**config.mk**
```make
export PLATFORM = asap7
export DESIGN_NAME = rotation_cmd_sequencer
export DESIGN_NICKNAME = d
export VERILOG_FILES = /design/src/rtl/aoc_pkg.sv /design/src/rtl/rotation_cmd_sequencer_dec_accum.sv /design/src/rtl/rotation_cmd_sequencer.sv
export SDC_FILE = /design/constraint.sdc
export NUM_CORES = 1
export LEC_CHECK = 0
export ABC_AREA = 1
export BUFFER_PORTS_ARGS = -buffer_cell BUFx2_ASAP7_75t_R
export CELL_PAD_IN_SITES_DETAIL_PLACEMENT = 0
export CELL_PAD_IN_SITES_GLOBAL_PLACEMENT = 2
export CORE_UTILIZATION = 40
export CORNER = BC
export DETAILED_ROUTE_END_ITERATION = 7
export GPL_TIMING_DRIVEN = 0
export HOLD_SLACK_MARGIN = 3.0
export PLACE_DENSITY = 0.91
export SLEW_MARGIN = 15
export SYNTH_ARGS = -nofsm -noshare
export SYNTH_HDL_FRONTEND = slang
export SYNTH_HIERARCHICAL = 1
export SYNTH_MINIMUM_KEEP_SIZE = 0
export SYNTH_SLANG_ARGS = --single-unit
```
**constraint.sdc**
```tcl
# times in ps, capacitances in fF
create_clock -name clk -period 1104 [get_ports clk]
set_input_delay 0 -clock clk [delete_from_list [all_inputs] [get_ports clk]]
set_output_delay 0 -clock clk [all_outputs]
set_load 10 [all_outputs]
```
**src/rtl/aoc_pkg.sv**
```systemverilog
// Shared constants, widths and FSM encoding for the rotation command front end.
package aoc_pkg;

  localparam int unsigned COUNT_W_DEF = 10;
  localparam int unsigned LINE_W_DEF  = 16;

  localparam logic [7:0] ASCII_L  = 8'h4C;
  localparam logic [7:0] ASCII_R  = 8'h52;
  localparam logic [7:0] ASCII_LF = 8'h0A;
  localparam logic [7:0] ASCII_CR = 8'h0D;
  localparam logic [7:0] ASCII_0  = 8'h30;
  localparam logic [7:0] ASCII_9  = 8'h39;

  typedef enum logic [2:0] {
    IDLE     = 3'd0,
    DIR_SEEN = 3'd1,
    NUM      = 3'd2,
    DONE     = 3'd3,
    ERR      = 3'd4
  } seq_state_e;

  function automatic logic is_digit(input logic [7:0] b);
    return (b >= ASCII_0) && (b <= ASCII_9);
  endfunction

endpackage

```
**src/rtl/rotation_cmd_sequencer_dec_accum.sv**
```systemverilog
// Decimal accumulator: clear / load first digit / shift in next digit, with a
// combinational next value and an overflow flag computed four bits wider.
module dec_accum #(
  parameter int unsigned COUNT_W = 10
) (
  input  logic               clk,
  input  logic               rst_n,
  input  logic               clear_i,
  input  logic               load_i,
  input  logic               shift_i,
  input  logic [3:0]         digit_i,
  output logic [COUNT_W-1:0] acc_o,
  output logic [COUNT_W-1:0] acc_nxt_o_c,
  output logic               ovf_o_c
);

  localparam int unsigned EXT_W = COUNT_W + 4;
  localparam logic [EXT_W-1:0] MAX_EXT = {4'd0, {COUNT_W{1'b1}}};

  logic [COUNT_W-1:0] acc_q, acc_d;
  logic [EXT_W-1:0]   shifted;

  // acc*10 + d cannot exceed 2^(COUNT_W+4)-1 when acc fits in COUNT_W bits
  assign shifted = EXT_W'(acc_q) * EXT_W'(10) + EXT_W'(digit_i);
  assign ovf_o_c = shifted > MAX_EXT;

  always_comb begin
    acc_d = acc_q;
    if (clear_i)      acc_d = '0;
    else if (load_i)  acc_d = COUNT_W'(digit_i);
    else if (shift_i) acc_d = shifted[COUNT_W-1:0];
  end

  always_ff @(posedge clk or negedge rst_n) begin
    if (!rst_n) acc_q <= '0;
    else        acc_q <= acc_d;
  end

  assign acc_o       = acc_q;
  assign acc_nxt_o_c = acc_d;

endmodule

```
**src/rtl/rotation_cmd_sequencer.sv**
```systemverilog
// Parses "L68\n"-style ASCII lines into single-cycle step commands, flagging
// end of input (done) and malformed input (err).
module rotation_cmd_sequencer
  import aoc_pkg::*;
#(
  parameter int unsigned COUNT_W = COUNT_W_DEF,
  parameter int unsigned LINE_W  = LINE_W_DEF
) (
  input  logic               clk,
  input  logic               rst_n,
  input  logic [7:0]         in_data,
  input  logic               in_valid,
  input  logic               in_last,
  output logic               in_ready,
  output logic               step_valid,
  output logic               step_direction,
  output logic [COUNT_W-1:0] step_count,
  output logic               done,
  output logic               err,
  output logic [LINE_W-1:0]  line_count
);

  seq_state_e state_q, state_d, parse_c;

  logic               in_ready_q, in_ready_d;
  logic               step_valid_q, step_valid_d;
  logic               step_dir_q, step_dir_d;
  logic [COUNT_W-1:0] step_count_q, step_count_d;
  logic               done_q, done_d;
  logic               err_q, err_d;
  logic [LINE_W-1:0]  line_q, line_d;
  logic               dir_q, dir_d;

  logic               accept_c, is_lf_c, is_cr_c, is_dir_c, is_dig_c, issue_c;
  logic               acc_clr_c, acc_ld_c, acc_sh_c, acc_ovf_c;
  logic [3:0]         digit_c;
  logic [COUNT_W-1:0] acc_q, acc_nxt_c;

  assign accept_c = in_valid && in_ready_q;
  assign is_lf_c  = in_data == ASCII_LF;
  assign is_cr_c  = in_data == ASCII_CR;
  assign is_dir_c = (in_data == ASCII_L) || (in_data == ASCII_R);
  assign is_dig_c = is_digit(in_data);
  assign digit_c  = 4'(in_data - ASCII_0);

  dec_accum #(.COUNT_W(COUNT_W)) u_accum (
    .clk        (clk),
    .rst_n      (rst_n),
    .clear_i    (acc_clr_c),
    .load_i     (acc_ld_c),
    .shift_i    (acc_sh_c),
    .digit_i    (digit_c),
    .acc_o      (acc_q),
    .acc_nxt_o_c(acc_nxt_c),
    .ovf_o_c    (acc_ovf_c)
  );

  always_ff @(posedge clk or negedge rst_n) begin
    if (!rst_n) state_q <= IDLE;
    else        state_q <= state_d;
  end

  // Parse the byte first, then let in_last redirect the resulting state.
  always_comb begin
    parse_c = state_q;
    state_d = state_q;
    if (accept_c && !is_cr_c) begin
      case (state_q)
        IDLE: begin
          if (is_dir_c)     parse_c = DIR_SEEN;
          else if (!is_lf_c) parse_c = ERR;
        end
        DIR_SEEN: parse_c = is_dig_c ? NUM : ERR;
        NUM: begin
          if (is_lf_c)                     parse_c = IDLE;
          else if (!is_dig_c || acc_ovf_c) parse_c = ERR;
        end
        default: parse_c = state_q;
      endcase
    end
    state_d = parse_c;
    if (accept_c && in_last) begin
      case (parse_c)
        IDLE, NUM: state_d = DONE;
        DIR_SEEN:  state_d = ERR;
        default:   state_d = parse_c;
      endcase
    end
  end

  always_comb begin
    acc_clr_c = 1'b0;
    acc_ld_c  = 1'b0;
    acc_sh_c  = 1'b0;
    if (accept_c && !is_cr_c) begin
      case (state_q)
        IDLE:     acc_clr_c = is_dir_c;
        DIR_SEEN: acc_ld_c  = is_dig_c;
        NUM:      acc_sh_c  = is_dig_c;
        default:  acc_clr_c = 1'b0;
      endcase
    end
    // A line ends on LF in NUM, or on in_last while a number is pending
    issue_c = accept_c && (((state_q == NUM) && is_lf_c) ||
                           (in_last && (parse_c == NUM)));

    dir_d        = (accept_c && (state_q == IDLE) && is_dir_c) ? (in_data == ASCII_R) : dir_q;
    step_valid_d = issue_c;
    step_dir_d   = issue_c ? dir_q : step_dir_q;
    step_count_d = issue_c ? acc_nxt_c : step_count_q;
    line_d       = (issue_c && (line_q != '1)) ? line_q + LINE_W'(1) : line_q;
    done_d       = state_q == DONE;
    err_d        = state_d == ERR;
    in_ready_d   = (state_d == IDLE) || (state_d == DIR_SEEN) || (state_d == NUM);
  end

  always_ff @(posedge clk or negedge rst_n) begin
    if (!rst_n) begin
      in_ready_q   <= 1'b0;
      step_valid_q <= 1'b0;
      step_dir_q   <= 1'b0;
      step_count_q <= '0;
      done_q       <= 1'b0;
      err_q        <= 1'b0;
      line_q       <= '0;
      dir_q        <= 1'b0;
    end else begin
      in_ready_q   <= in_ready_d;
      step_valid_q <= step_valid_d;
      step_dir_q   <= step_dir_d;
      step_count_q <= step_count_d;
      done_q       <= done_d;
      err_q        <= err_d;
      line_q       <= line_d;
      dir_q        <= dir_d;
    end
  end

  assign in_ready       = in_ready_q;
  assign step_valid     = step_valid_q;
  assign step_direction = step_dir_q;
  assign step_count     = step_count_q;
  assign done           = done_q;
  assign err            = err_q;
  assign line_count     = line_q;

endmodule

```
**asap7_excerpts/config.mk**
```make
# Some lines of asap7/config.mk
# The design's config.mk overrides what is set with ?=.
export DONT_USE_CELLS          = *x1p*_ASAP7* *xp*_ASAP7*
export DONT_USE_CELLS          += SDF* ICG*
export PLACE_DENSITY ?= 0.60
export MIN_ROUTING_LAYER       ?= M2
export MIN_CLK_ROUTING_LAYER   ?= M4
export MAX_ROUTING_LAYER       ?= M7
```
**asap7_excerpts/tech.lef**
```lef
# Some lines of asap7/lef/asap7_tech_1x_201209.lef
LAYER M1
  TYPE ROUTING ;
  DIRECTION VERTICAL ;
  PITCH 0.036 ;
  WIDTH 0.018 ;
END M1
LAYER M2
  TYPE ROUTING ;
  DIRECTION HORIZONTAL ;
  WIDTH 0.018 ;
  PITCH 0.045 0.036 ;
END M2
LAYER M3
  TYPE ROUTING ;
  DIRECTION VERTICAL ;
  PITCH 0.036 ;
  WIDTH 0.018 ;
END M3
LAYER M4
  TYPE ROUTING ;
  DIRECTION HORIZONTAL ;
  PITCH 0.048 ;
  WIDTH 0.024 ;
END M4
LAYER M5
  TYPE ROUTING ;
  DIRECTION VERTICAL ;
  PITCH 0.048 ;
  WIDTH 0.024 ;
END M5
LAYER M6
  TYPE ROUTING ;
  DIRECTION HORIZONTAL ;
  PITCH 0.064 ;
  WIDTH 0.032 ;
END M6
LAYER M7
  TYPE ROUTING ;
  DIRECTION VERTICAL ;
  PITCH 0.064 ;
  WIDTH 0.032 ;
  TYPE ROUTING ;
  DIRECTION VERTICAL ;
END M7
# Some lines of asap7/lef/asap7sc7p5t_28_R_1x_220121a.lef
SITE asap7sc7p5t
  CLASS CORE ;
  SIZE 0.054 BY 0.270 ;
END asap7sc7p5t
```
**asap7_excerpts/setRC.tcl**
```tcl
# Some lines of asap7/setRC.tcl
# Resistance in kohm and capacitance in fF, per um of wire. Final timing uses extracted values instead.
set_layer_rc -layer M2 -resistance 4.62311E-02 -capacitance 1.84542E-01
set_layer_rc -layer M3 -resistance 3.63251E-02 -capacitance 1.53955E-01
set_layer_rc -layer M4 -resistance 2.03083E-02 -capacitance 1.89434E-01
set_layer_rc -layer M5 -resistance 1.93005E-02 -capacitance 1.71593E-01
set_layer_rc -layer M6 -resistance 1.18619E-02 -capacitance 1.76146E-01
set_layer_rc -layer M7 -resistance 1.25311E-02 -capacitance 1.47030E-01
set_wire_rc -signal -resistance 3.23151E-02 -capacitance 1.73323E-01
set_wire_rc -clock -resistance 5.13971E-02 -capacitance 1.44549E-01
```
**asap7_excerpts/cells.lib**
```liberty
/* Excerpt of the cell library that the flow read, with its values unchanged. It holds, for a
   selection of cell families, the type with the most total area after synthesis of the first run.
   Some cells of the worst setup path after layout of the first run are included. Delay tables are
   given for some arcs of that path, cut to the rows and columns near its slews and loads. Of an
   arc's conditions, only those that set its delay on the path are kept. Units and nominal
   conditions, the same in each file, are given once. Other cells, attributes and tables are
   omitted. */
/* asap7/lib/NLDM/asap7sc7p5t_AO_RVT_FF_nldm_211120.lib.gz */
library (asap7sc7p5t_AO_RVT_FF_nldm_211120) {
  delay_model : table_lookup;
  capacitive_load_unit (1,ff);
  leakage_power_unit : "1pW";
  time_unit : "1ps";
  voltage_unit : "1V";
  input_threshold_pct_fall : 50;
  input_threshold_pct_rise : 50;
  nom_temperature : 0;
  nom_voltage : 0.77;
  output_threshold_pct_fall : 50;
  output_threshold_pct_rise : 50;
  slew_lower_threshold_pct_fall : 10;
  slew_lower_threshold_pct_rise : 10;
  slew_upper_threshold_pct_fall : 90;
  slew_upper_threshold_pct_rise : 90;
  operating_conditions (PVT_0P77V_0C) {
    process : 1;
    temperature : 0;
    voltage : 0.77;
  }
  lu_table_template (delay_template_7x7_x1) {
    variable_1 : input_net_transition;
    variable_2 : total_output_net_capacitance;
  }
  cell (AO21x2_ASAP7_75t_R) {
    area : 0.10206;
    pin (Y) {
      direction : output;
      function : "(A1 * A2) + (B)";
      max_capacitance : 92.16;
      timing () {
        related_pin : "A1";
        timing_sense : positive_unate;
        timing_type : combinational;
        cell_rise (delay_template_7x7_x1) {
          index_1 ("10, 20");
          index_2 ("2.88, 5.76, 11.52");
          values ( \
            "18.4379, 22.793, 30.7305", \
            "20.1772, 24.5338, 32.458" \
          );
        }
      }
    }
    pin (A1) {
      direction : input;
      capacitance : 0.619635;
    }
    pin (A2) {
      direction : input;
      capacitance : 0.635558;
    }
    pin (B) {
      direction : input;
      capacitance : 0.635811;
    }
  }
}
/* asap7/lib/NLDM/asap7sc7p5t_INVBUF_RVT_FF_nldm_220122.lib.gz */
library (asap7sc7p5t_INVBUF_RVT_FF_nldm_211120) {
  lu_table_template (delay_template_7x7_x1) {
    variable_1 : input_net_transition;
    variable_2 : total_output_net_capacitance;
  }
  cell (BUFx4f_ASAP7_75t_R) {
    area : 0.11664;
    pin (Y) {
      direction : output;
      function : "A";
      max_capacitance : 184.32;
      timing () {
        related_pin : "A";
        timing_sense : positive_unate;
        timing_type : combinational;
        cell_rise (delay_template_7x7_x1) {
          index_1 ("10, 20, 40");
          index_2 ("11.52, 23.04, 46.08");
          values ( \
            "20.2855, 28.1012, 43.4944", \
            "22.9114, 30.6994, 46.1162", \
            "26.6022, 34.4183, 49.7349" \
          );
        }
      }
    }
    pin (A) {
      direction : input;
      capacitance : 1.08995;
    }
  }
}
/* asap7/lib/NLDM/asap7sc7p5t_SIMPLE_RVT_FF_nldm_211120.lib.gz */
library (asap7sc7p5t_SIMPLE_RVT_FF_nldm_250407) {
  lu_table_template (delay_template_7x7) {
    variable_1 : input_net_transition;
    variable_2 : total_output_net_capacitance;
  }
  cell (FAx1_ASAP7_75t_R) {
    area : 0.20412;
    pin (CON) {
      direction : output;
      function : "(!A * !B) + (!A * !CI) + (!B * !CI)";
      max_capacitance : 46.08;
      timing () {
        related_pin : "CI";
        timing_sense : negative_unate;
        timing_type : combinational;
        when : "(!A * B)";
        cell_rise (delay_template_7x7) {
          index_1 ("5, 10");
          index_2 ("1.44, 2.88");
          values ( \
            "17.357, 24.9282", \
            "18.8075, 26.4331" \
          );
        }
      }
    }
    pin (SN) {
      direction : output;
      function : "(A * B * !CI) + (A * !B * CI) + (!A * B * CI) + (!A * !B * !CI)";
      max_capacitance : 46.08;
    }
    pin (A) {
      direction : input;
      capacitance : 2.04328;
    }
    pin (B) {
      direction : input;
      capacitance : 2.24198;
    }
    pin (CI) {
      direction : input;
      capacitance : 1.65129;
    }
  }
  cell (NAND2x1_ASAP7_75t_R) {
    area : 0.08748;
    cell_leakage_power : 73.0228;
    leakage_power () {
      value : 73.0228;
    }
    pin (Y) {
      direction : output;
      function : "(!A) + (!B)";
      max_capacitance : 46.08;
    }
    pin (A) {
      direction : input;
      capacitance : 1.07898;
    }
    pin (B) {
      direction : input;
      capacitance : 1.08055;
    }
  }
  cell (NAND3x1_ASAP7_75t_R) {
    area : 0.16038;
    pin (Y) {
      direction : output;
      function : "(!A) + (!B) + (!C)";
      max_capacitance : 46.08;
      timing () {
        related_pin : "C";
        timing_sense : negative_unate;
        timing_type : combinational;
        cell_rise (delay_template_7x7) {
          index_1 ("5, 10, 20");
          index_2 ("1.44, 2.88");
          values ( \
            "12.9302, 16.903", \
            "14.5585, 18.5541", \
            "17.9823, 21.9882" \
          );
        }
      }
    }
    pin (A) {
      direction : input;
      capacitance : 1.42068;
    }
    pin (B) {
      direction : input;
      capacitance : 1.38196;
    }
    pin (C) {
      direction : input;
      capacitance : 1.33341;
    }
  }
  cell (NOR2x1_ASAP7_75t_R) {
    area : 0.08748;
    cell_leakage_power : 45.8729;
    leakage_power () {
      value : 45.8729;
    }
    pin (Y) {
      direction : output;
      function : "(!A * !B)";
      max_capacitance : 46.08;
    }
    pin (A) {
      direction : input;
      capacitance : 1.08944;
    }
    pin (B) {
      direction : input;
      capacitance : 1.10419;
    }
  }
  cell (XOR2x2_ASAP7_75t_R) {
    area : 0.16038;
    cell_leakage_power : 157.72;
    leakage_power () {
      value : 157.72;
    }
    pin (Y) {
      direction : output;
      function : "(A * !B) + (!A * B)";
      max_capacitance : 92.16;
    }
    pin (A) {
      direction : input;
      capacitance : 0.995826;
    }
    pin (B) {
      direction : input;
      capacitance : 1.08174;
    }
  }
}
/* asap7/lib/NLDM/asap7sc7p5t_SEQ_RVT_FF_nldm_220123.lib */
library (asap7sc7p5t_SEQ_RVT_FF_nldm_220123) {
  cell (DFFASRHQNx1_ASAP7_75t_R) {
    area : 0.37908;
    leakage_power () {
      value : 190.671;
    }
    pin (QN) {
      direction : output;
      function : "IQN";
      max_capacitance : 46.08;
    }
    pin (CLK) {
      direction : input;
      capacitance : 0.503152;
    }
    pin (D) {
      direction : input;
      capacitance : 0.623429;
    }
    pin (RESETN) {
      direction : input;
      capacitance : 0.802909;
    }
    pin (SETN) {
      direction : input;
      capacitance : 1.16446;
    }
    ff (IQN,IQNN) {
      clear : "!SETN";
      clocked_on : "CLK";
      next_state : "!D";
      preset : "!RESETN";
    }
  }
}
```
# ---- Yosys cells after proc, flatten, opt, wreduce, memory -nomap -nowiden
# Cells that the tools add are included.
dict set report word_totals {
  ff_bits 45
  input_bits 12
}
dict set report classes {
  n_addsub 3
  mul 1
  order_cmp 3
  n_eq_ne 13
  n_mux 18
  n_reduce_logical 21
}
# cell n
set ops {}
lappend ops {{10-bit 2-to-1 mux} 3}
lappend ops {{3-bit 2-to-1 mux} 7}
lappend ops {{16-bit by 1-bit adder with 16-bit output, second input constant} 1}
lappend ops {{8-bit by 4-bit equality test with 1-bit output, second input constant} 2}
lappend ops {{8-bit by 7-bit equality test with 1-bit output, second input constant} 2}
lappend ops {{16-bit inequality test, second input constant} 1}
lappend ops {{14-bit by 4-bit adder with 14-bit output} 1}
lappend ops {{14-bit by 10-bit > comparator with 1-bit output, second input constant} 1}
lappend ops {{10-bit by 3-bit multiplier with 13-bit output, second input constant} 1}
lappend ops {{3-bit by 2-bit equality test with 1-bit output, second input constant} 4}
lappend ops {{1-bit logical AND} 10}
lappend ops {{3-bit by 1-bit equality test with 1-bit output, second input constant} 3}
lappend ops {{3-bit logical NOT} 3}
lappend ops {{3-bit case mux with 3 select lines} 1}
lappend ops {{8-bit by 6-bit greater-or-equal comparator with 1-bit output, second input constant} 1}
lappend ops {{8-bit by 6-bit less-or-equal comparator with 1-bit output, second input constant} 1}
lappend ops {{1-bit 2-to-1 mux} 6}
lappend ops {{3-bit case mux with 2 select lines} 1}
lappend ops {{1-bit logical OR} 5}
lappend ops {{4-bit by 1-bit subtractor with 4-bit output, second input constant} 1}
lappend ops {{3-bit equality test, second input constant} 1}
lappend ops {{1-bit logical NOT} 2}
lappend ops {{2-bit OR reduction} 1}

# ---- Longest topological paths before layout
# Gate-level depths: netlist of the first run.
dict set report depth {
  word_depth 15
  mapped_depth 23
  ltp_nobuf 21
}

# ---- Cells and area by module
# The synthesis of the first run kept the hierarchy.
# mod n_inst cells_each area_each_um2 seq_area_each_um2
set modules_own_cells {}
lappend modules_own_cells {rotation_cmd_sequencer 1 258 34.934 13.268}
lappend modules_own_cells {dec_accum 1 148 18.225 3.791}

# ---- Least setup slack after synthesis of the first run
# OpenSTA, ideal clock, no wires.
dict set report synth_path {
  path_kind {reg-to-reg}
  startpoint {reg u_accum.acc_q[3] (netlist: u_accum/acc_o[3])}
  endpoint {reg line_q[3] (netlist: line_count[3])}
  setup_ps 15.0
  arrival_time_ps 376.2
  setup_slack_ps 712.8
  stages_incl_launch_ff 21
  path_cell_list {DFFASRHQNx1 BUFx6f XOR2x1 AND2x2 FAx1 FAx1 INVx1 AOI21x1 AOI21x1 XOR2x2 NAND3x1 NAND3x1 OR3x1 NAND2x1 AO21x2 NOR3x1 OAI21x1 BUFx3 BUFx4f NOR3x1 NOR2x1}
}
dict set report synth_via {
  elab_chain_len 13
}
# item line
set synth_lines {}
lappend synth_lines {{start: declaration} rotation_cmd_sequencer_dec_accum.sv:20} ;# logic [COUNT_W-1:0] acc_q, acc_d;
lappend synth_lines {{start signal: assignment} rotation_cmd_sequencer_dec_accum.sv:35} ;# if (!rst_n) acc_q <= '0;
lappend synth_lines {{start signal: assignment} rotation_cmd_sequencer_dec_accum.sv:36} ;# else acc_q <= acc_d;
lappend synth_lines {{10-bit by 3-bit multiplier with 13-bit output} rotation_cmd_sequencer_dec_accum.sv:24} ;# assign shifted = EXT_W'(acc_q) * EXT_W'(10) + EXT_W'(digit_i);
lappend synth_lines {{14-bit by 4-bit adder with 14-bit output} rotation_cmd_sequencer_dec_accum.sv:24}
lappend synth_lines {{14-bit by 10-bit > comparator with 1-bit output} rotation_cmd_sequencer_dec_accum.sv:25} ;# assign ovf_o_c = shifted > MAX_EXT;
lappend synth_lines {{via acc_ovf_c} rotation_cmd_sequencer.sv:35} ;# logic acc_clr_c, acc_ld_c, acc_sh_c, acc_ovf_c;
lappend synth_lines {{1-bit logical OR} rotation_cmd_sequencer.sv:76} ;# else if (!is_dig_c || acc_ovf_c) parse_c = ERR;
lappend synth_lines {{3-bit 2-to-1 mux} rotation_cmd_sequencer.sv:76}
lappend synth_lines {{3-bit 2-to-1 mux} rotation_cmd_sequencer.sv:75} ;# if (is_lf_c) parse_c = IDLE;
lappend synth_lines {{3-bit case mux with 3 select lines} rotation_cmd_sequencer.sv:68} ;# case (state_q)
lappend synth_lines {{3-bit 2-to-1 mux} rotation_cmd_sequencer.sv:67} ;# if (accept_c && !is_cr_c) begin
lappend synth_lines {{3-bit by 2-bit equality test with 1-bit output} rotation_cmd_sequencer.sv:105} ;# (in_last && (parse_c == NUM)));
lappend synth_lines {{1-bit logical AND} rotation_cmd_sequencer.sv:105}
lappend synth_lines {{1-bit logical OR} rotation_cmd_sequencer.sv:104} ;# issue_c = accept_c && (((state_q == NUM) && is_lf_c) ||
lappend synth_lines {{1-bit logical AND} rotation_cmd_sequencer.sv:104}
lappend synth_lines {{1-bit logical AND} rotation_cmd_sequencer.sv:111} ;# line_d = (issue_c && (line_q != '1)) ? line_q + LINE_W'(1) : line_q;
lappend synth_lines {{end signal: assignment} rotation_cmd_sequencer.sv:134} ;# line_q <= line_d;
lappend synth_lines {{end: declaration} rotation_cmd_sequencer.sv:31} ;# logic [LINE_W-1:0] line_q, line_d;
# The timed path passes the listed nets, and every way through them passes these cells.
# A chain may end at the register's enable or synchronous reset.

# ---- Worst setup path in the final report of the first run
dict set report layout_path {
  startpoint {reg u_accum.acc_q[1] (netlist: u_accum/acc_o[1])}
  endpoint {reg line_q[8] (netlist: line_count[8])}
}
# The elaborated chain is that of the path after synthesis.

# ---- Use of the excerpt's cells after synthesis of the first run
# cell_type n total_area_um2
set synth_cell_usage {}
lappend synth_cell_usage {DFFASRHQNx1 45 17.059}
lappend synth_cell_usage {XOR2x2 25 4.010}
lappend synth_cell_usage {NAND2x1 44 3.849}
lappend synth_cell_usage {NOR2x1 42 3.674}
lappend synth_cell_usage {NAND3x1 7 1.123}
lappend synth_cell_usage {FAx1 4 0.816}
lappend synth_cell_usage {BUFx4f 2 0.233}
lappend synth_cell_usage {AO21x2 1 0.102}
lappend synth_cell_usage {{other types (28)} 236 22.293}
lappend synth_cell_usage {total 406 53.159}

# ---- Cell delays on the worst setup path of the routed design of the first run
# With extracted wires. A load is pins plus wire; the timer also models wire resistance, so a delay can differ from the table's value at that load.
dict set report layout_launch {
  path_kind {reg-to-reg}
  launch_clk_at_ps 43.1
}
# cell_type arc edges wire_delay_in_ps in_slew_ps output_load_fF cell_delay_ps
set layout_arcs {}
lappend layout_arcs {DFFASRHQNx1 CLK->QN rise->fall 0.0 20.3 5.46 59.0}
lappend layout_arcs {XOR2x1 B->Y fall->fall 1.5 41.5 1.79 27.2}
lappend layout_arcs {AND2x2 A->Y fall->fall 0.2 20.2 1.68 20.2}
lappend layout_arcs {FAx1 CI->CON fall->rise 0.1 8.1 2.49 23.7}
lappend layout_arcs {FAx1 CI->CON rise->fall 0.1 43.5 0.72 19.7}
lappend layout_arcs {INVx1 A->Y fall->rise 0.0 25.8 2.41 15.9}
lappend layout_arcs {AOI21x1 B->Y rise->fall 0.1 20.7 1.33 10.0}
lappend layout_arcs {AOI21x1 A2->Y fall->rise 0.1 15.0 2.32 14.0}
lappend layout_arcs {XOR2x2 A->Y rise->fall 0.1 19.5 2.06 24.4}
lappend layout_arcs {NAND3x1 C->Y fall->rise 0.1 10.2 2.49 17.5}
lappend layout_arcs {NAND3x1 C->Y rise->fall 0.2 24.4 2.59 12.9}
lappend layout_arcs {OR3x1 B->Y fall->fall 0.6 17.8 2.59 27.7}
lappend layout_arcs {NAND2x1 B->Y fall->rise 0.4 18.4 0.79 10.0}
lappend layout_arcs {AO21x2 A1->Y rise->rise 0.1 13.1 5.05 22.1}
lappend layout_arcs {NOR3x1 B->Y rise->fall 0.3 19.9 1.15 13.7}
lappend layout_arcs {OAI21x1 A2->Y fall->rise 0.1 16.3 0.85 10.3}
lappend layout_arcs {BUFx3 A->Y rise->rise 0.1 14.2 13.13 24.4}
lappend layout_arcs {BUFx4f A->Y rise->rise 1.3 31.5 15.19 26.9}
lappend layout_arcs {NOR3x1 A->Y rise->fall 1.4 27.8 1.25 13.0}
lappend layout_arcs {NOR2x1 B->Y fall->rise 0.1 18.0 0.85 9.2}
dict set report layout_path_end {
  arrival_time_ps 452.1
  required_time_ps 1134.5
  setup_slack_ps 682.4
}

==> flow_summary.yaml, run 1 <==
routing:
  drcViolationCount: 0
  post_drt_via_cell_ratio: 5.77
  wire_per_inst_um: 1.51
  num_vias: 3427
  drt_iter0_drc: 29
  ant_nets: 0
  detail_route.first_pass.iterations: 2
  wirelength_um: 896
die:
  die_x_um: 13.5
  io-pin-count: 43
  initial_core_util_pct: 40.8
  core.rowCount: 42
  dieArea_um2: 183
  die-height_um: 13.5
  fp.coreArea_um2: 130
setup_path:
  worstPathCellList: "XOR2x1, AND2x2, FAx1, FAx1, INVx1, AOI21x1, AOI21x1, XOR2x2, NAND3x1, NAND3x1, OR3x1, NAND2x1, AO21x2, NOR3x1, OAI21x1, BUFx3, BUFx4f, NOR3x1, NOR2x1"
  worstPathArrival_ps: 452
  rr_worst_depth: 19
  worstPathRequired_ps: 1135
  reg2reg_from: "u_accum/acc_o[1]$_DFF_PN0_"
  crit_buf_inv: 3
  crit_family: "simple AND/OR/NAND/NOR gates"
  cp_slowest_cell: "DFFASRHQNx1"
  worst-setup-path-type: "flop to flop"
  startpoint_type: "flop"
  r2r_slack_ps: 682
  max_stage_delay_ps: 59
  crit_fanout: 10
  worstSetupEndpointType: "flop"
  reg2reg_to: "line_count[8]$_DFFE_PN0P_"
placed_design:
  placed_area_um2: 60.4
  place.detailed.hpwl_um: 729
  port_buffers: 42
  gp_congestion: 0.533
  dp.cells: 572
finish:
  areaGrowthSynthToFinish_pct: 17.3
  layout_commonest_cell: "INVx1"
  drive_gt1_share_pct: 29.6
  finalNetCount: 525
  fill_cells: 715
  fin_area_um2: 62.2
  n_antenna_cell: 0
  ff_latch_area_um2: 17.1
  final_cell_mix: "INVx1, BUFx2, DFFASRHQNx1, TIEHIx1, NAND2x1"
  instances_no_fill: 594
  multi_input_area_um2: 30.8
clock_tree:
  cts_inserted_buffers: 5
  clkTransAtPathRegs_ps: 20
  htreeDepth: 2
  cts_tree: "done"
  cts_root_buf: "BUFx4"
  clk_latency_ps: 44
  clock_path_buffers: 2
  cts_num_sinks: 45
global_route:
  grt_pass1_vias: 3383
  grt.total_usage_pct: 6.38
  gr-total-overflow: 0
  grt_pass1_wl_mm: 1.53
  grt_max_degree: 46
job:
  maxCapViolCount: 0
sta:
  layout_worst_path_cycle_share_pct: 38.2
  whs_ps: 2.13
  drv_slew: 0
  rsz0062_at_grt: "no"
  skew_ps: 2.94
  hold_violations: 0
  max-slew-margin-rel_pct: 50.7
  min_period_ps: 422
  max_freq_mhz: 2370
  worstMarginPinSlew_ps: 158
  setup_violations: 0
  setup-tns-final_ps: 0
power_and_ir_drop:
  p_leak_nw: 38.2
  ir_worst_vdd_uv: 578
  power_density_nw_per_um2: 1340
  total_power_w: 0.0000835
yosys:
  postSynthCellCount: 403
  netlist_area_um2: 53.0
  yosysWarningCount: 33
  syn_avg_cell_area_um2: 0.132
outcome:
  status: "finished, final reports clean"
hold_path:
  hold_path_class: "input pin to async pin"
-- worst reg2reg max path, stage by stage, from the launching register on --
cell and delay [ps]:
DFFASRHQNx1 59, XOR2x1 29, AND2x2 20, FAx1 24, FAx1 20, INVx1 16
AOI21x1 10, AOI21x1 14, XOR2x2 25, NAND3x1 18, NAND3x1 13, OR3x1 28
NAND2x1 10, AO21x2 22, NOR3x1 14, OAI21x1 10, BUFx3 24, BUFx4f 28
NOR3x1 14, NOR2x1 9
-- stage by stage --
step,util [%],setup WS (ps)
2_1_floorplan,-,713
4_1_cts,47.9,681
3_5_place_dp,46.5,686
6_report,47.9,682
3_3_place_gp,46.5,687
5_1_grt,47.9,662
-- what timing repair did --
item                                   in CTS  in global routing
gates resized for setup                     0                  0
setup endpoints to repair                   0                  0
hold buffers                               14                  0
endpoints found under the hold margin      55                  0
setup buffers                               0                  0
-- worst max-delay path by stage --
stage                               start                         to  slack [ps]  cells past startpoint
2_1_floorplan  u_accum/acc_o[3]$_DFF_PN0_  line_count[3]$_DFFE_PN0P_         713                     20
3_3_place_gp   u_accum/acc_o[1]$_DFF_PN0_  line_count[8]$_DFFE_PN0P_         687                     19
3_5_place_dp   u_accum/acc_o[1]$_DFF_PN0_  line_count[8]$_DFFE_PN0P_         686                     19
4_1_cts        u_accum/acc_o[1]$_DFF_PN0_  line_count[3]$_DFFE_PN0P_         681                     19
5_1_grt        u_accum/acc_o[1]$_DFF_PN0_  line_count[5]$_DFFE_PN0P_         662                     19
6_report       u_accum/acc_o[1]$_DFF_PN0_  line_count[8]$_DFFE_PN0P_         682                     19
-- state kept, by name, indices dropped and copies added (netlist names) --
register	count
line_count	16
step_count	10
u_accum/acc_o	10
state_q	3
dir_q	1
done	1
err	1
in_ready	1
step_direction	1
step_valid	1
-- power by group --
part	switching [W]	internal [W]	leakage, nW
clock network	0.0000220	0.0000127	0.560
registers	0	0.0000410	5.06
logic	0.00000535	0.00000241	32.6
-- final cells by class --
class / instances / share of cell area (%)
Tie cell: 45 / 3.16
Timing Repair Buffer: 56 / 6.56
Multi-Input combinational cell: 265 / 49.6
Buffer: 13 / 2.46
Inverter: 78 / 5.65
Clock inverter: 3 / 0.398
Sequential cell: 45 / 27.4
Clock buffer: 5 / 0.820
Tap cell: 84 / 3.94
-- metal layers --
metal / GRT usage [%] / routed length (um) / up-vias
M1: - / - / 1398
M2: 14.7 / 367 / 1894
M3: 13.3 / 456 / 109
M4: 1.39 / 50 / 26
M5: 1.59 / 22 / 0
M6: 0 / 0 / 0
M7: 0 / 0 / -
Power figures use the tool's default switching activity.
==> run 2, diff against run 1 <==
Settings changed: ABC_AREA 1 to 0, CORE_UTILIZATION 40 to 36, PLACE_DENSITY 0.91 to 0.87.
Clock period 1104 ps to 380 ps, I/O delays scaled along.
==> run 2 against run 1 <==
Against the previous run: the run now ends with setup timing unresolved; core utilization shrank 1.1 points; highest routed layer unchanged; hold slack gained 0.69 ps; non-clock buffer count grew 30; cell count shrank 3.5%; global-route usage is essentially flat.
==> flow_summary.yaml, run 2 <==
finish:
  largest_register_ffs: 16
  areaGrowthSynthToFinish_pct: 26.2
  drive_gt1_share_pct: 40.3
  fin_util_pct: 46.8
  final_cell_mix: "BUFx2, INVx1, DFFASRHQNx1, TIEHIx1, NOR2x1"
  n_antenna_cell: 0
  fin_area_um2: 61.4
  finalNetCount: 504
  layout_commonest_cell: "BUFx2"
setup_path:
  cp_slowest_cell: "DFFASRHQNx1"
  worst-setup-path-type: "flop to flop"
  worstPathRequired_ps: 410
  startpoint_type: "flop"
  max_stage_delay_ps: 45
  worstPathCellList: "BUFx6f, XOR2x2, FAx1, FAx1, AO32x1, AOI22x1, AO32x1, AND2x2, OR5x1, OR5x1, OA211x2, AO221x2, OAI21x1, BUFx6f, AND4x1, XNOR2x1"
  worstSetupEndpointType: "flop"
  crit_buf_inv: 2
  crit_family: "compound AO/OA/AOI/OAI gates"
  crit_fanout: 8
  worstPathArrival_ps: 478
power_and_ir_drop:
  power_density_nw_per_um2: 4570
  ir_worst_vdd_uv: 2030
  p_leak_nw: 43.1
clock_tree:
  cts_inserted_buffers: 5
  clock_path_buffers: 2
  clkTransAtPathRegs_ps: 21
  htreeDepth: 2
  cts_root_buf: "BUFx4"
  cts_tree: "done"
  clk_latency_ps: 43
  cts_num_sinks: 45
sta:
  min_period_ps: 448
  setup_violations: 33
  whs_ps: 2.82
  hold_violations: 0
  layout_worst_path_cycle_share_pct: 118
  setup_ws_ps: -67.7
  skew_ps: 3.45
  max-slew-margin-rel_pct: 49.3
  rsz0062_at_grt: "yes"
  drv_slew: 0
  worstMarginPinSlew_ps: 162
  max_freq_mhz: 2230
  setup-tns-final_ps: -1841
die:
  fp.coreArea_um2: 131
  die_x_um: 13.6
  die-height_um: 13.6
  initial_core_util_pct: 37.1
  io-pin-count: 43
  dieArea_um2: 186
  core.rowCount: 42
routing:
  detail_route.first_pass.iterations: 3
  wirelength_um: 930
  drt_iter0_drc: 78
  ant_nets: 0
  num_vias: 3455
  post_drt_via_cell_ratio: 6.03
  drcViolationCount: 0
  wire_per_inst_um: 1.62
global_route:
  grt_pass1_vias: 3391
  grt_max_degree: 46
  grt.total_usage_pct: 6.35
  grt_pass1_wl_mm: 1.54
  gr-total-overflow: 0
yosys:
  yosysWarningCount: 33
  postSynthCellCount: 358
  netlist_area_um2: 48.6
  syn_avg_cell_area_um2: 0.136
outcome:
  status: "finished, violations left"
  violations: "setup timing"
hold_path:
  hold_path_class: "input pin to flop"
placed_design:
  gp_congestion: 0.513
  port_buffers: 42
  place.detailed.hpwl_um: 701
  placed_area_um2: 56.4
job:
  maxCapViolCount: 0
-- run 2: per-layer routing --
| metal | routed length, um | part of all wire [%] | vias up | global-route usage [%] |
|---|---|---|---|---|
| M7 | 0 | 0 | - | 0 |
| M5 | 26 | 2.8 | 0 | 1.58 |
| M3 | 478 | 51 | 121 | 13.3 |
| M2 | 372 | 40 | 1932 | 14.4 |
| M4 | 52 | 5.6 | 31 | 1.55 |
| M1 | - | - | 1371 | - |
| M6 | 0 | 0 | 0 | 0 |
-- run 2: worst paths after layout --
| path | start | end | slack (ps) | depth (start not counted) |
|---|---|---|---|---|
| setup / recovery | u_accum/acc_o[2]$_DFF_PN0_ | line_count[10]$_DFFE_PN0P_ | -68 | 16 |
| hold / removal | in_data[3] | u_accum/acc_o[3]$_DFF_PN0_ | 3 | 4 |
| setup reg to reg | u_accum/acc_o[2]$_DFF_PN0_ | line_count[10]$_DFFE_PN0P_ | -68 | 16 |
| hold reg to reg | line_count[13]$_DFFE_PN0P_ | line_count[13]$_DFFE_PN0P_ | 41 | 1 |
| max in group asynchronous | rst_n | step_valid$_DFF_PN0_ | 328 | 4 |
| min in group asynchronous | rst_n | line_count[12]$_DFFE_PN0P_ | 11 | 4 |
-- run 2: repair_timing --
item,CTS,global route
gates cloned,2,1
setup buffers,13,5
endpoints found under the hold margin,54,3
pin swaps,13,9
hold buffers,17,1
resized for setup,12,9
setup endpoints to repair,33,33
-- run 2: per-stage QoR --
| step | power, W | worst slack [ps] | instances |
|---|---|---|---|
| 2_1_floorplan | 0.000157 | -69.0 | 401 |
| 3_3_place_gp | 0.000166 | -105 | 527 |
| 3_5_place_dp | 0.000166 | -107 | 527 |
| 4_1_cts | 0.000282 | -77.9 | 567 |
| 5_1_grt | 0.000288 | -83.6 | 573 |
| 6_report | 0.000281 | -67.7 | 573 |
-- run 2: power by group --
group / leakage (nW) / internal (W) / switching, W
registers: 5.53 / 0.000138 / 0.000000201
clock network: 0.756 / 0.0000533 / 0.0000625
logic: 36.8 / 0.00000951 / 0.0000169
-- run 2: area by class of cell --
type	count	area, um^2
Clock inverter	2	0.190
Sequential cell	45	17.1
Fill cell	727	69.7
Tap cell	84	2.45
Inverter	60	2.67
Timing Repair Buffer	81	6.68
Buffer	18	2.11
Clock buffer	6	0.744
Multi-Input combinational cell	232	27.5
Tie cell	45	1.97
-- run 2: worst min-delay path: stages --
cell,delay (ps)
BUFx2,16
INVx1,16
OA21x2,20
NOR2x1,7
